**src/rtl/wb_interconnect.sv**
```systemverilog
`default_nettype none
// ============================================================================
// Module      : wb_interconnect
// Description : Single-master, NSLAVES-slave classic Wishbone address decoder
//               with registered request broadcast and stall timeout.
// Revision    : 1.0
// ============================================================================
module wb_interconnect #(
    parameter int                              NSLAVES    = 2,
    parameter int                              ADDR_WIDTH = 32,
    parameter logic [NSLAVES*ADDR_WIDTH-1:0]   BASE       = {32'h8000_0000, 32'h4000_0000},
    parameter logic [NSLAVES*ADDR_WIDTH-1:0]   MASK       = {32'hFFF0_0000, 32'hFFFF_FFC0},
    parameter int                              TIMEOUT    = 255
) (
    input  logic                    clk,
    input  logic                    rst,

    input  logic [ADDR_WIDTH-1:0]   wbm__adr,
    input  logic [31:0]             wbm__dat_w,
    input  logic [3:0]              wbm__sel,
    input  logic                    wbm__we,
    input  logic                    wbm__cyc,
    input  logic                    wbm__stb,
    output logic [31:0]             wbm__dat_r,
    output logic                    wbm__ack,
    output logic                    wbm__err,

    output logic [ADDR_WIDTH-1:0]   wbs__adr,
    output logic [31:0]             wbs__dat_w,
    output logic [3:0]              wbs__sel,
    output logic                    wbs__we,
    output logic [NSLAVES-1:0]      wbs__cyc,
    output logic [NSLAVES-1:0]      wbs__stb,
    input  logic [NSLAVES*32-1:0]   wbs__dat_r,
    input  logic [NSLAVES-1:0]      wbs__ack,
    input  logic [NSLAVES-1:0]      wbs__err
);

    localparam int               CNT_W     = $clog2(TIMEOUT + 1);
    localparam logic [CNT_W-1:0] C_TIMEOUT = CNT_W'(TIMEOUT);
    localparam logic [CNT_W-1:0] C_ONE     = CNT_W'(1);

    typedef enum logic [1:0] {
        S_IDLE = 2'd0,
        S_BUSY = 2'd1,
        S_RESP = 2'd2,
        S_ERR  = 2'd3
    } state_t;

    state_t                  state_q;
    logic [CNT_W-1:0]        cnt_q;
    logic [NSLAVES-1:0]      strb_q;
    logic [ADDR_WIDTH-1:0]   adr_q;
    logic [31:0]             dat_w_q;
    logic [3:0]              sel_q;
    logic                    we_q;
    logic [31:0]             dat_r_q;
    logic                    ack_q;
    logic                    err_q;

    logic [NSLAVES-1:0]      w_hit;
    logic [NSLAVES-1:0]      w_onehot;
    logic                    w_found;
    logic                    w_sel_ack;
    logic                    w_sel_err;
    logic [31:0]             w_sel_dat;

    generate
        for (genvar gi = 0; gi < NSLAVES; gi++) begin : g_match
            assign w_hit[gi] =
                ((wbm__adr & MASK[gi*ADDR_WIDTH +: ADDR_WIDTH]) ==
                 (BASE[gi*ADDR_WIDTH +: ADDR_WIDTH] & MASK[gi*ADDR_WIDTH +: ADDR_WIDTH]));
        end
    endgenerate

    // Overlapping windows resolve to the lowest slave index.
    always_comb begin
        w_onehot = '0;
        w_found  = 1'b0;
        for (int i = 0; i < NSLAVES; i++) begin
            if (w_hit[i] && !w_found) begin
                w_onehot[i] = 1'b1;
                w_found     = 1'b1;
            end
        end
    end

    // The live strobe vector doubles as the slave select while BUSY.
    always_comb begin
        w_sel_dat = '0;
        for (int i = 0; i < NSLAVES; i++) begin
            if (strb_q[i]) begin
                w_sel_dat = w_sel_dat | wbs__dat_r[i*32 +: 32];
            end
        end
    end

    assign w_sel_ack = |(wbs__ack & strb_q);
    assign w_sel_err = |(wbs__err & strb_q);

    always_ff @(posedge clk or negedge rst) begin
        if (!rst) begin
            state_q <= S_IDLE;
            cnt_q   <= '0;
            strb_q  <= '0;
            adr_q   <= '0;
            dat_w_q <= '0;
            sel_q   <= '0;
            we_q    <= 1'b0;
            dat_r_q <= '0;
            ack_q   <= 1'b0;
            err_q   <= 1'b0;
        end else begin
            case (state_q)
                S_IDLE: begin
                    ack_q <= 1'b0;
                    err_q <= 1'b0;
                    if (wbm__cyc && wbm__stb) begin
                        if (w_found) begin
                            adr_q   <= wbm__adr;
                            dat_w_q <= wbm__dat_w;
                            sel_q   <= wbm__sel;
                            we_q    <= wbm__we;
                            strb_q  <= w_onehot;
                            cnt_q   <= '0;
                            state_q <= S_BUSY;
                        end else begin
                            err_q   <= 1'b1;
                            state_q <= S_ERR;
                        end
                    end
                end
                S_BUSY: begin
                    if (!wbm__cyc) begin
                        strb_q  <= '0;
                        state_q <= S_IDLE;
                    end else if (w_sel_err) begin
                        strb_q  <= '0;
                        err_q   <= 1'b1;
                        state_q <= S_ERR;
                    end else if (w_sel_ack) begin
                        strb_q  <= '0;
                        dat_r_q <= w_sel_dat;
                        ack_q   <= 1'b1;
                        state_q <= S_RESP;
                    end else if (cnt_q == C_TIMEOUT) begin
                        strb_q  <= '0;
                        err_q   <= 1'b1;
                        state_q <= S_ERR;
                    end else begin
                        cnt_q <= cnt_q + C_ONE;
                    end
                end
                S_RESP: begin
                    ack_q   <= 1'b0;
                    state_q <= S_IDLE;
                end
                S_ERR: begin
                    err_q   <= 1'b0;
                    state_q <= S_IDLE;
                end
                default: begin
                    strb_q  <= '0;
                    ack_q   <= 1'b0;
                    err_q   <= 1'b0;
                    state_q <= S_IDLE;
                end
            endcase
        end
    end

    assign wbm__dat_r = dat_r_q;
    assign wbm__ack   = ack_q;
    assign wbm__err   = err_q;
    assign wbs__adr   = adr_q;
    assign wbs__dat_w = dat_w_q;
    assign wbs__sel   = sel_q;
    assign wbs__we    = we_q;
    assign wbs__cyc   = strb_q;
    assign wbs__stb   = strb_q;

endmodule
`default_nettype wire

```
**config.mk**
```make
export PLATFORM = ihp-sg13g2
export DESIGN_NAME = wb_interconnect
export DESIGN_NICKNAME = d
export VERILOG_FILES = /design/src/rtl/wb_interconnect.sv
export SDC_FILE = /design/constraint.sdc
export NUM_CORES = 1
export LEC_CHECK = 0
export ABC_AREA = 1
export BUFFER_PORTS_ARGS = -buffer_cell sg13g2_buf_2
export CORE_MARGIN = 20
export CORE_UTILIZATION = 40
export CTS_CLUSTER_SIZE = 8
export DETAILED_ROUTE_END_ITERATION = 8
export GPL_ROUTABILITY_DRIVEN = 0
export PLACE_DENSITY = 0.7
export SLEW_MARGIN = 20
export SYNTH_ARGS = -nofsm -noshare
export SYNTH_HDL_FRONTEND = slang
export SYNTH_SLANG_ARGS = --single-unit
```
**constraint.sdc**
```tcl
create_clock -name clk -period 2 [get_ports clk]
set_clock_uncertainty 0.15 [all_clocks]
set_input_delay 0 -clock clk [delete_from_list [all_inputs] [get_ports clk]]
set_output_delay 0 -clock clk [all_outputs]
set_load 0.02 [all_outputs]
```
After elaboration in Yosys (flattened, before gate mapping) --
Cells that the tools add are included.
Word-level totals: register bits after elaboration 115, bits of input ports 141, output and inout port bits 107, logic and storage cells 86
Cells by class: add/subtract/negate cells 1, equal/unequal tests 16, mux-type cells 37, bitwise gates (word level) 4, reduce and logical (&&, ||, !) cells 18
Operator list (number):
- $mux W32 | 2
- $mux W8 | 6
- $or A32 B32 Y32 | 1
- $eq A26 B25 Y1 const B | 1
- $mux W2 | 12
- $pmux W8 S2 | 1
- $reduce_and A4 Y1 | 4
- $ne A2 B2 Y1 const B | 7
- $eq A12 B12 Y1 const B | 1
- $mux W1 | 12
- $add A8 B1 Y8 const B | 1
- $eq A8 B8 Y1 const B | 1
- $reduce_or A2 Y1 | 4
- $reduce_and A7 Y1 | 1
- $ne A3 B3 Y1 const B | 2
- $pmux W2 S3 | 1
- $ne A5 B5 Y1 const B | 1
- $and A2 B2 Y2 | 2
- $eq A2 B2 Y1 const B | 2
- $pmux W2 S2 | 1
- $reduce_bool A2 Y1 | 2
- $pmux W1 S3 | 1
- $reduce_and A3 Y1 | 1
- $reduce_bool A3 Y1 | 1
- other kinds (7) | 8

Longest topological paths before layout --
Gate-level depths: netlist of run 1.
depth in word-level cells 8, mapped depth 13, mapped depth without buffers 11

Least setup slack after synthesis of run 1 --
No wires, ideal clock.
kind register to register, start register state_q[0], end register dat_r_q[10] (netlist: wbm__dat_r[10]), setup time 0.119 ns, arrival 1.035 ns, required time 1.731 ns, path slack 0.696 ns, stages on the path, launching flop included 11, path buffers 2, period minus slack after synthesis 1.304 ns, path through dfrbpq_1 -> inv_8 -> nor2_2 -> inv_4 -> nor2_2 -> inv_1 -> nor2_2 -> nand2_1 -> buf_4 -> buf_4 -> mux2_1
Between the ends: word-level cells in the longest chain between the ends 2
RTL lines:
- from (decl) | RTL line 50 | state_t state_q;
- from (signal assigned) | RTL line 103 | state_q <= S_IDLE;
- from (signal assigned) | RTL line 126 | state_q <= S_BUSY;
- from (signal assigned) | RTL line 129 | state_q <= S_ERR;
- $eq A2 B1 Y1 | RTL line 114 | case (state_q)
- $reduce_and A4 Y1 (no source line)
- to (signal assigned) | RTL line 143 | dat_r_q <= w_sel_dat;
- to (decl) | RTL line 57 | logic [31:0] dat_r_q;
Every way passes these cells. A chain may end at the register's enable or synchronous reset.

Final worst setup path of run 1 --
start input wbm__adr[24], end register adr_q[2] (netlist: wbs__adr[2])
Between the ends: word-level cells in the longest chain between the ends 6, elaborated cells on any way between the ends 7, classes of those cells eq/ne (2); mux (2); reduce/logical (3)
RTL lines:
- from (decl) | RTL line 18 | input logic [ADDR_WIDTH-1:0] wbm__adr,
- $eq A26 B25 Y1 | RTL line 71 | ((wbm__adr & MASK[gi*ADDR_WIDTH +: ADDR_WIDTH]) ==
- $mux W1 | RTL line 81 | if (w_hit[i] && !w_found) begin
- $logic_not A1 Y1 | RTL line 81
- $logic_and A1 B1 Y1 | RTL line 81
- $mux W1 (*) | RTL line 81
- $reduce_and A3 Y1 (no source line) (*)
- to (signal assigned) | RTL line 120 | adr_q <= wbm__adr;
- to (decl) | RTL line 53 | logic [ADDR_WIDTH-1:0] adr_q;
Every way passes the cells marked *; elsewhere a longest branch is shown, timed or not.

==> run summary, run 1 <==
- dfrbpq_1 59%, mux2_1 17%, nand2_1 5.8% — top cells by area, synth
- 37600 um^2 — Die ar.
- 248 — number of I/O pins
- 1081 — Nets
- 0.14 ns — worst reg-to-reg setup slack
- 23200 um^2 — Core Region
- 0.935 — ratio of final minimum period to clock period
- finished, violations left — outcome
- 0.0976 — Tot GR Track Use
- 0.130 — fraction of the mapped netlist area in simple logic gates
- 1.87 ns — clock period minus worst slack
- 115 x dfrbpq_1, 89 x mux2_1, 76 x nand2_1 — top cells by count, synth
- 0 — ANT cells
- 2.08 ns — required time reported for the critical path endpoint
- 247 — number of port buffers
- 41.0 mm — wire length of the first global-routing pass
- 115 — number of clock sinks
- 0.594 — fraction of the yosys area taken by sequential cells
- 0 — number of tapcells
- 40 — number of core rows
- 19.8 um^2 — average cell area after synthesis
- 10.9 mm — total Metal3 wirelength after detailed routing
- built — CTS tree
- buf_8 — clock root buffer
- 5212 — DR vias
- 3290 um^2 — area used by multi-input combinational logic
- 7.11 mW — overall power
- 1 — warning count from the yosys run
- 15600 um^2 — design area
- 0.408 — Starting Density
- 0.334 — layout cell share with drive strength beyond 1
- 9480 um^2 — netlist area before placement
- dfrbpq_1 — library cell with the largest summed area after synthesis
- 5481 — via count of the first global-routing pass
- 194 um — overall die height
- 4 — first-pass iteration count of the detailed router
- 0.594 — proportion of netlist area held by the largest area contributor
- 0 — number of remaining DRC errors
- 0.00468 — Metal4 usage in global routing
- 0.267 — Metal2 usage in global routing
- 5630 um^2 — FF/Latch Area
- Metal2 — global routing's busiest layer
- 0.134 — Global Route Metal3 Usage
- 1 — pins over their fanout limit
- 0 — global-route congestion overflow total
- 26 — number of distinct library cells after synthesis
- 0 ns — final total negative setup slack
- register — Critical Path End Type
- dfrbpq_1 — most frequently used flop master after synthesis
- 49 — CTS Buf Count
- 0 — final setup vio count
- 0 — synthesized-area fraction occupied by xor and xnor cells
- 455 nW/um^2 — ratio of total power to cell area
- 28.1 mm — DRT Wirelength
- 11800 um^2 — placed standard-cell area
- 0 — number of max-cap violations
- 1.08 mm — Metal4 wire length
- primary input — type of origin of the critical path
- 0.880 — max_slew headroom
- 0.35 ns — later-pin clock latency in the skew report
- 0 — number of antenna violations at the first check in global routing
- 16.1 mm — wire length the detailed router placed on Metal2
- 115 — post-synthesis register bit count
- 65.1% — Syn-to-layout area delta
- 18.9 mm — final HPWL from detailed placement
- 0.02 ns — clock slew seen by the registers of the worst setup and hold paths
- 535 MHz — maximum clock rate
- 8 — critical-path maximum fanout
- 17 — largest net degree at the start of global routing
- 980 — number of fill cells in the layout
- 1.95 ns — arrival time of the worst setup path
- 648 nW — Static Leakage
- multiplexers — dominant combinational cell family by area after synthesis
- dfrbpq_1 — most repeated cell in the gate-level netlist after synthesis
- primary input to register — classification of the worst setup path
- 5 — total number of H-tree levels
- 0 — Hold Vio Cnt, Final
- 29.5 um — WL per Instance
- 3 — maximum number of buffers from clock root to sink
- 479 — number of standard cells after synthesis
- 5020 uV — worst-case vdd ir drop
- 239 — DRT iter0 DRCs
- 0.674 — share of the core filled with cells in the final layout
- fanout limit — violated checks
- no — unrepaired setup endpoints after global routing
- 0 — Max Transition Viols Final
- 620 — synthesized net count
- 0.170 — share of synthesized area spent on multiplexers
- 194 um — horizontal die dimension
- 0 — post-route antenna net violation count
- 5.48 — Vias per Instance
- 0.300 ns — transition time of the tightest slew-check pin
- primary input to register — hold crit path type
- 0.0465 — area fraction in compound gates after synthesis
per-stage QoR:
| stage | worst slack [ns] | hold slack, ns | instances |
|---|---|---|---|
| 2_1_floorplan | 0.696 | -0.0530 | 479 |
| 3_3_place_gp | 0.386 | 0.0419 | 751 |
| 3_5_place_dp | 0.317 | 0.0439 | 751 |
| 4_1_cts | 0.00639 | 0.00844 | 951 |
| 5_1_grt | 0.0170 | 0.0240 | 951 |
| 6_report | 0.131 | 0.0225 | 951 |
cell type report:
type / instances / share of cell area
sequential: 115 / 0.360
timing repair buffer: 431 / 0.309
multi-input combinational: 288 / 0.210
clock buffer: 49 / 0.0961
inverter: 55 / 0.0204
clock inverter: 13 / 0.00452
worst max-delay path, stage by stage:
cell	delay, ns
dlygate4sd3_1	0.36
buf_2	0.07
nor2_1	0.05
dlygate4sd3_1	0.38
nand2_1	0.08
nor2b_1	0.07
nand2_1	0.07
nor2_2	0.09
inv_1	0.04
nand2_1	0.03
nand2_1	0.14
buf_2	0.18
buf_1	0.19
mux2_1	0.19
registers in the layout, indices dropped and copies added (netlist names):
register    cells
state_q         2
wbs__adr       32
wbm__dat_r     32
cnt_q           8
wbs__sel        4
wbs__cyc        2
wbs__dat_w     32
wbm__ack        1
wbs__we         1
wbm__err        1
routing by layer:
layer / vias up / part of all wire
Metal3: 133 / 0.39
Metal5: - / 0
Metal4: 2 / 0.038
Metal2: 2474 / 0.57
Metal1: 2603 / -
cell usage in the layout, fill, tap and decap left out, drive strengths merged:
cell type / instances
dfrbpq: 115
nor2b: 15
o21ai: 41
nand2b: 1
nor3: 8
nor4: 2
a21oi: 7
nand4: 4
dlygate4sd3: 137
and2: 1
or2: 1
inv: 68
nand3: 12
nor2: 29
nand2: 78
mux2: 89
buf: 343
cells by family (layout without fill, tap and decap cells):
family                 after synthesis  in the layout
flip-flops                         115            115
buffers and inverters               76            548
AND/OR/NAND/NOR                    151            151
AO/OA/AOI/OAI                       48             48
multiplexers                        89             89
final timing paths:
path / endpoint / cells past startpoint / startpoint
setup reg to reg: state_q[0] / 7 / wbs__cyc[1]
hold reg to reg: wbs__adr[28] / 1 / wbs__adr[28]
setup / recovery: wbs__adr[2] / 14 / wbm__adr[24]
max in group asynchronous: wbs__adr[29] / 5 / rst
hold / removal: cnt_q[2] / 8 / wbs__err[0]
min in group asynchronous: wbs__adr[18] / 2 / rst
power breakdown:
part	internal, mW	switching (mW)	total [mW]
registers	3.20	0.0403	3.24
clock network	2.38	0.915	3.30
logic	0.312	0.260	0.572
timing repair:
item                                    in CTS  in global routing
setup buffers                                0                  1
hold endpoints to repair                   113                  0
endpoints found under the setup margin       0                  6
hold buffers                               138                  0
resized for setup                            0                  2
No activity file was read; power rests on OpenSTA's default activity.
==> run 2, diff against run 1 <==
ABC_AREA = 0   (was 1)
==> run summary, run 2 <==
- finished, violations left — outcome, unchanged
- hold timing, fanout limit — violated checks, was fanout limit
- 0.939 — ratio of final minimum period to clock period, was 0.935
- 5389 — via count of the first global-routing pass, was 5481
- 5 — instance count along the most critical hold path, was 8
- primary input to register — hold crit path type, unchanged
- 473 nW/um^2 — ratio of total power to cell area, was 455 nW/um^2
- register — Critical Path End Type, unchanged
- 9370 um^2 — netlist area before placement, was 9480 um^2
- 0.416 — Starting Density, was 0.408
- buf_8 — clock root buffer, unchanged
- no — unrepaired setup endpoints after global routing, unchanged
- 115 — number of clock sinks, unchanged
- 9100 uV — worst-case vdd ir drop, was 5020 uV
- 0 — final setup vio count, unchanged
- 193 um — horizontal die dimension, was 194 um
- 0 ns — final total negative setup slack, unchanged
- 611 nW — Static Leakage, was 648 nW
- 0.36 ns — later-pin clock latency in the skew report, was 0.35 ns
- 1.88 ns — clock period minus worst slack, was 1.87 ns
- buf_1 — cell repeated most along the worst path, was nand2_1
- dfrbpq_1 — library cell with the largest summed area after synthesis, unchanged
- 0.601 — fraction of the yosys area taken by sequential cells, was 0.594
- 2.09 ns — required time reported for the critical path endpoint, was 2.08 ns
- 8 — R2R cell count, was 7
- 559 — synthesized net count, was 620
- 37300 um^2 — Die ar., was 37600 um^2
- 1.29 mW — sw power, was 1.22 mW
- 917 — number of fill cells in the layout, was 980
- 6.07 mW — cell internal power dissipation, was 5.90 mW
- 0.345 — layout cell share with drive strength beyond 1, was 0.334
- 0.02 ns — clock slew seen by the registers of the worst setup and hold paths, about the same
- 0.451 — clock power share, was 0.464
- 0.102 — Tot GR Track Use, was 0.0976
- 4 — first-pass iteration count of the detailed router, unchanged
- 0 — ANT cells, unchanged
- 8 — critical-path maximum fanout, unchanged
- 247 — number of port buffers, unchanged
- 42.1 mm — wire length of the first global-routing pass, was 41.0 mm
- buf_2 > buf_1 > buf_1 > buf_1 > a22oi_1 > dlygate4sd3_1 > inv_1 > mux2_1 — cell-by-cell listing of the critical path, was dlygate4sd3_1 > buf_2 > nor2_1 > dlygate4sd3_1 > nand2_1 > nor2b_1 > nand2_1 > nor2_2 > inv_1 > nand2_1 > nand2_1 > buf_2 > buf_1 > mux2_1
- 5 — total number of H-tree levels, unchanged
- 0.413 ns — placement-stage worst setup slack, was 0.317 ns
- 0 — post-route antenna net violation count, unchanged
- 66.2% — Syn-to-layout area delta, was 65.1%
- 193 um — overall die height, was 194 um
- 0.089 — fraction of power consumed by combinational cells, was 0.080
- 0.175 — proportion of total power due to net switching, was 0.171
- 33 — number of distinct library cells after synthesis, was 26
- 3 — maximum number of buffers from clock root to sink, unchanged
- dfrbpq_1 — most frequently used flop master after synthesis, unchanged
- 0.317 ns — transition time of the tightest slew-check pin, was 0.300 ns
- dfrbpq_1 — most repeated cell in the gate-level netlist after synthesis, unchanged
- dlygate4sd3_1 — master of the slowest instance on the critical path, unchanged
- 0 — number of remaining DRC errors, unchanged
- -0.00410 ns — worst hold margin, was 0.0225 ns
- 898 — final standard cell count with taps included and fillers excluded, was 951
- 17 — largest net degree at the start of global routing, unchanged
- 248 — number of I/O pins, unchanged
- 49 — CTS Buf Count, unchanged
- 0.460 — Flop pwr share, was 0.456
- 39 — number of core rows, was 40
- 334 — DRT iter0 DRCs, was 239
- dfrbpq_1 60%, mux2_1 18%, a22oi_1 3.9% — top cells by area, synth, was dfrbpq_1 59%, mux2_1 17%, nand2_1 5.8%
- 1 — pins over their fanout limit, unchanged
- 19.0 mm — final HPWL from detailed placement, was 18.9 mm
- 690 — dpl cells, was 751
- 22.4 um^2 — average cell area after synthesis, was 19.8 um^2
- 0 — global-route congestion overflow total, unchanged
- 0 — Max Transition Viols Final, unchanged
- 1 — warning count from the yosys run, unchanged
- 532 MHz — maximum clock rate, was 535 MHz
- 5097 — DR vias, was 5212
- 5.68 — Vias per Instance, was 5.48
- 0 — number of tapcells, unchanged
- 32.6 um — WL per Instance, was 29.5 um
- 115 — post-synthesis register bit count, unchanged
- 1 — Hold Vio Cnt, Final, was 0
- register — type of origin of the critical path, was primary input
- register to register — classification of the worst setup path, was primary input to register
- 115 x dfrbpq_1, 91 x mux2_1, 40 x inv_1 — top cells by count, synth, was 115 x dfrbpq_1, 89 x mux2_1, 76 x nand2_1
- 0.601 — proportion of netlist area held by the largest area contributor, was 0.594
- 0.873 — max_slew headroom, was 0.880
- 1028 — Nets, was 1081
- 0.42 ns — crit-path max cell delay, was 0.38 ns
- 29.3 mm — DRT Wirelength, was 28.1 mm
- 0 — number of max-cap violations, unchanged
- 0.121 ns — minimum setup slack in the final design, was 0.131 ns
- 22500 um^2 — Core Region, was 23200 um^2
- 0 — number of antenna violations at the first check in global routing, unchanged
- 250 x buf_2, 146 x dlygate4sd3_1, 115 x dfrbpq_1, 91 x mux2_1, 53 x inv_1 — commonest cells after routing, fill and taps aside, was 254 x buf_2, 137 x dlygate4sd3_1, 115 x dfrbpq_1, 89 x mux2_1, 76 x nand2_1
- 0 — buffer count from post-CTS setup fixing, unchanged
- 1.97 ns — arrival time of the worst setup path, was 1.95 ns
- built — CTS tree, unchanged
- buf_2 — most common cell after layout, fill and taps aside, unchanged
- 418 — number of standard cells after synthesis, was 479
[run 2: stage by stage]
stage | util | hold WS (ns) | instance area (um^2) | power, mW
floorplan | - | -0.0530 | 9370 | 3.62
global placement | 0.516 | 0.0432 | 11600 | 3.84
detailed placement | 0.516 | 0.0436 | 11600 | 3.86
CTS | 0.692 | 0.00133 | 15600 | 7.35
global route | 0.692 | 0.00356 | 15600 | 7.57
finish | 0.692 | -0.00410 | 15600 | 7.36
[run 2: final cells by class]
| class | count | area, um^2 | share of cell area |
|---|---|---|---|
| timing repair buffer | 443 | 5000 | 0.321 |
| clock inverter | 13 | 70.8 | 0.00454 |
| sequential | 115 | 5630 | 0.362 |
| clock buffer | 49 | 1500 | 0.0966 |
| inverter | 40 | 218 | 0.0140 |
| multi-input combinational | 238 | 3150 | 0.202 |
[run 2: power groups by stage]
stage	logic, mW	registers (mW)	clock network, mW
4_1_cts	0.633	3.38	3.33
5_1_grt	0.701	3.39	3.48
2_1_floorplan	0.204	3.42	0
3_5_place_dp	0.453	3.40	0
3_3_place_gp	0.444	3.40	0
6_report	0.657	3.38	3.32
[run 2: layer usage]
metal   vias up  track usage  wire length (um)
Metal5        -            0                 3
Metal4        2      0.00591              1250
Metal3      187        0.152             12500
Metal2     2387        0.264             15600
Metal1     2521            -                 -
[run 2: final timing paths]
kind / from / slack (ns) / end
worst max-delay path: wbs__cyc[1] / 0.12 / wbm__dat_r[29]
worst min register to register: wbs__adr[23] / 0.12 / wbs__adr[23]
worst min-delay path: wbm__adr[28] / -0.004 / wbm__err
min in group asynchronous: rst / 0.15 / wbm__dat_r[14]
worst max register to register: wbs__cyc[1] / 0.12 / wbm__dat_r[29]
max in group asynchronous: rst / 0.90 / wbs__dat_w[0]
[run 2: logic make-up after synthesis]
kind of cell           share of synthesized area
multiplexers                               0.176
flip-flops                                 0.601
buffers and inverters                     0.0631
AND/OR/NAND/NOR                           0.0827
AO/OA/AOI/OAI                             0.0767
[run 2: repair_timing]
action / CTS / global route
setup endpoints to repair: 0 / 3
gates resized for setup: 0 / 1
hold endpoints to repair: 136 / 1
hold buffers: 146 / 1
[run 2: worst max-delay path, delay by kind of cell (launching register included)]
| kind | cells | cell delay, ns |
|---|---|---|
| buf+inv | 6 | 1.17 |
| flops | 1 | 0.22 |
| compound gates | 1 | 0.11 |
| mux | 1 | 0.10 |
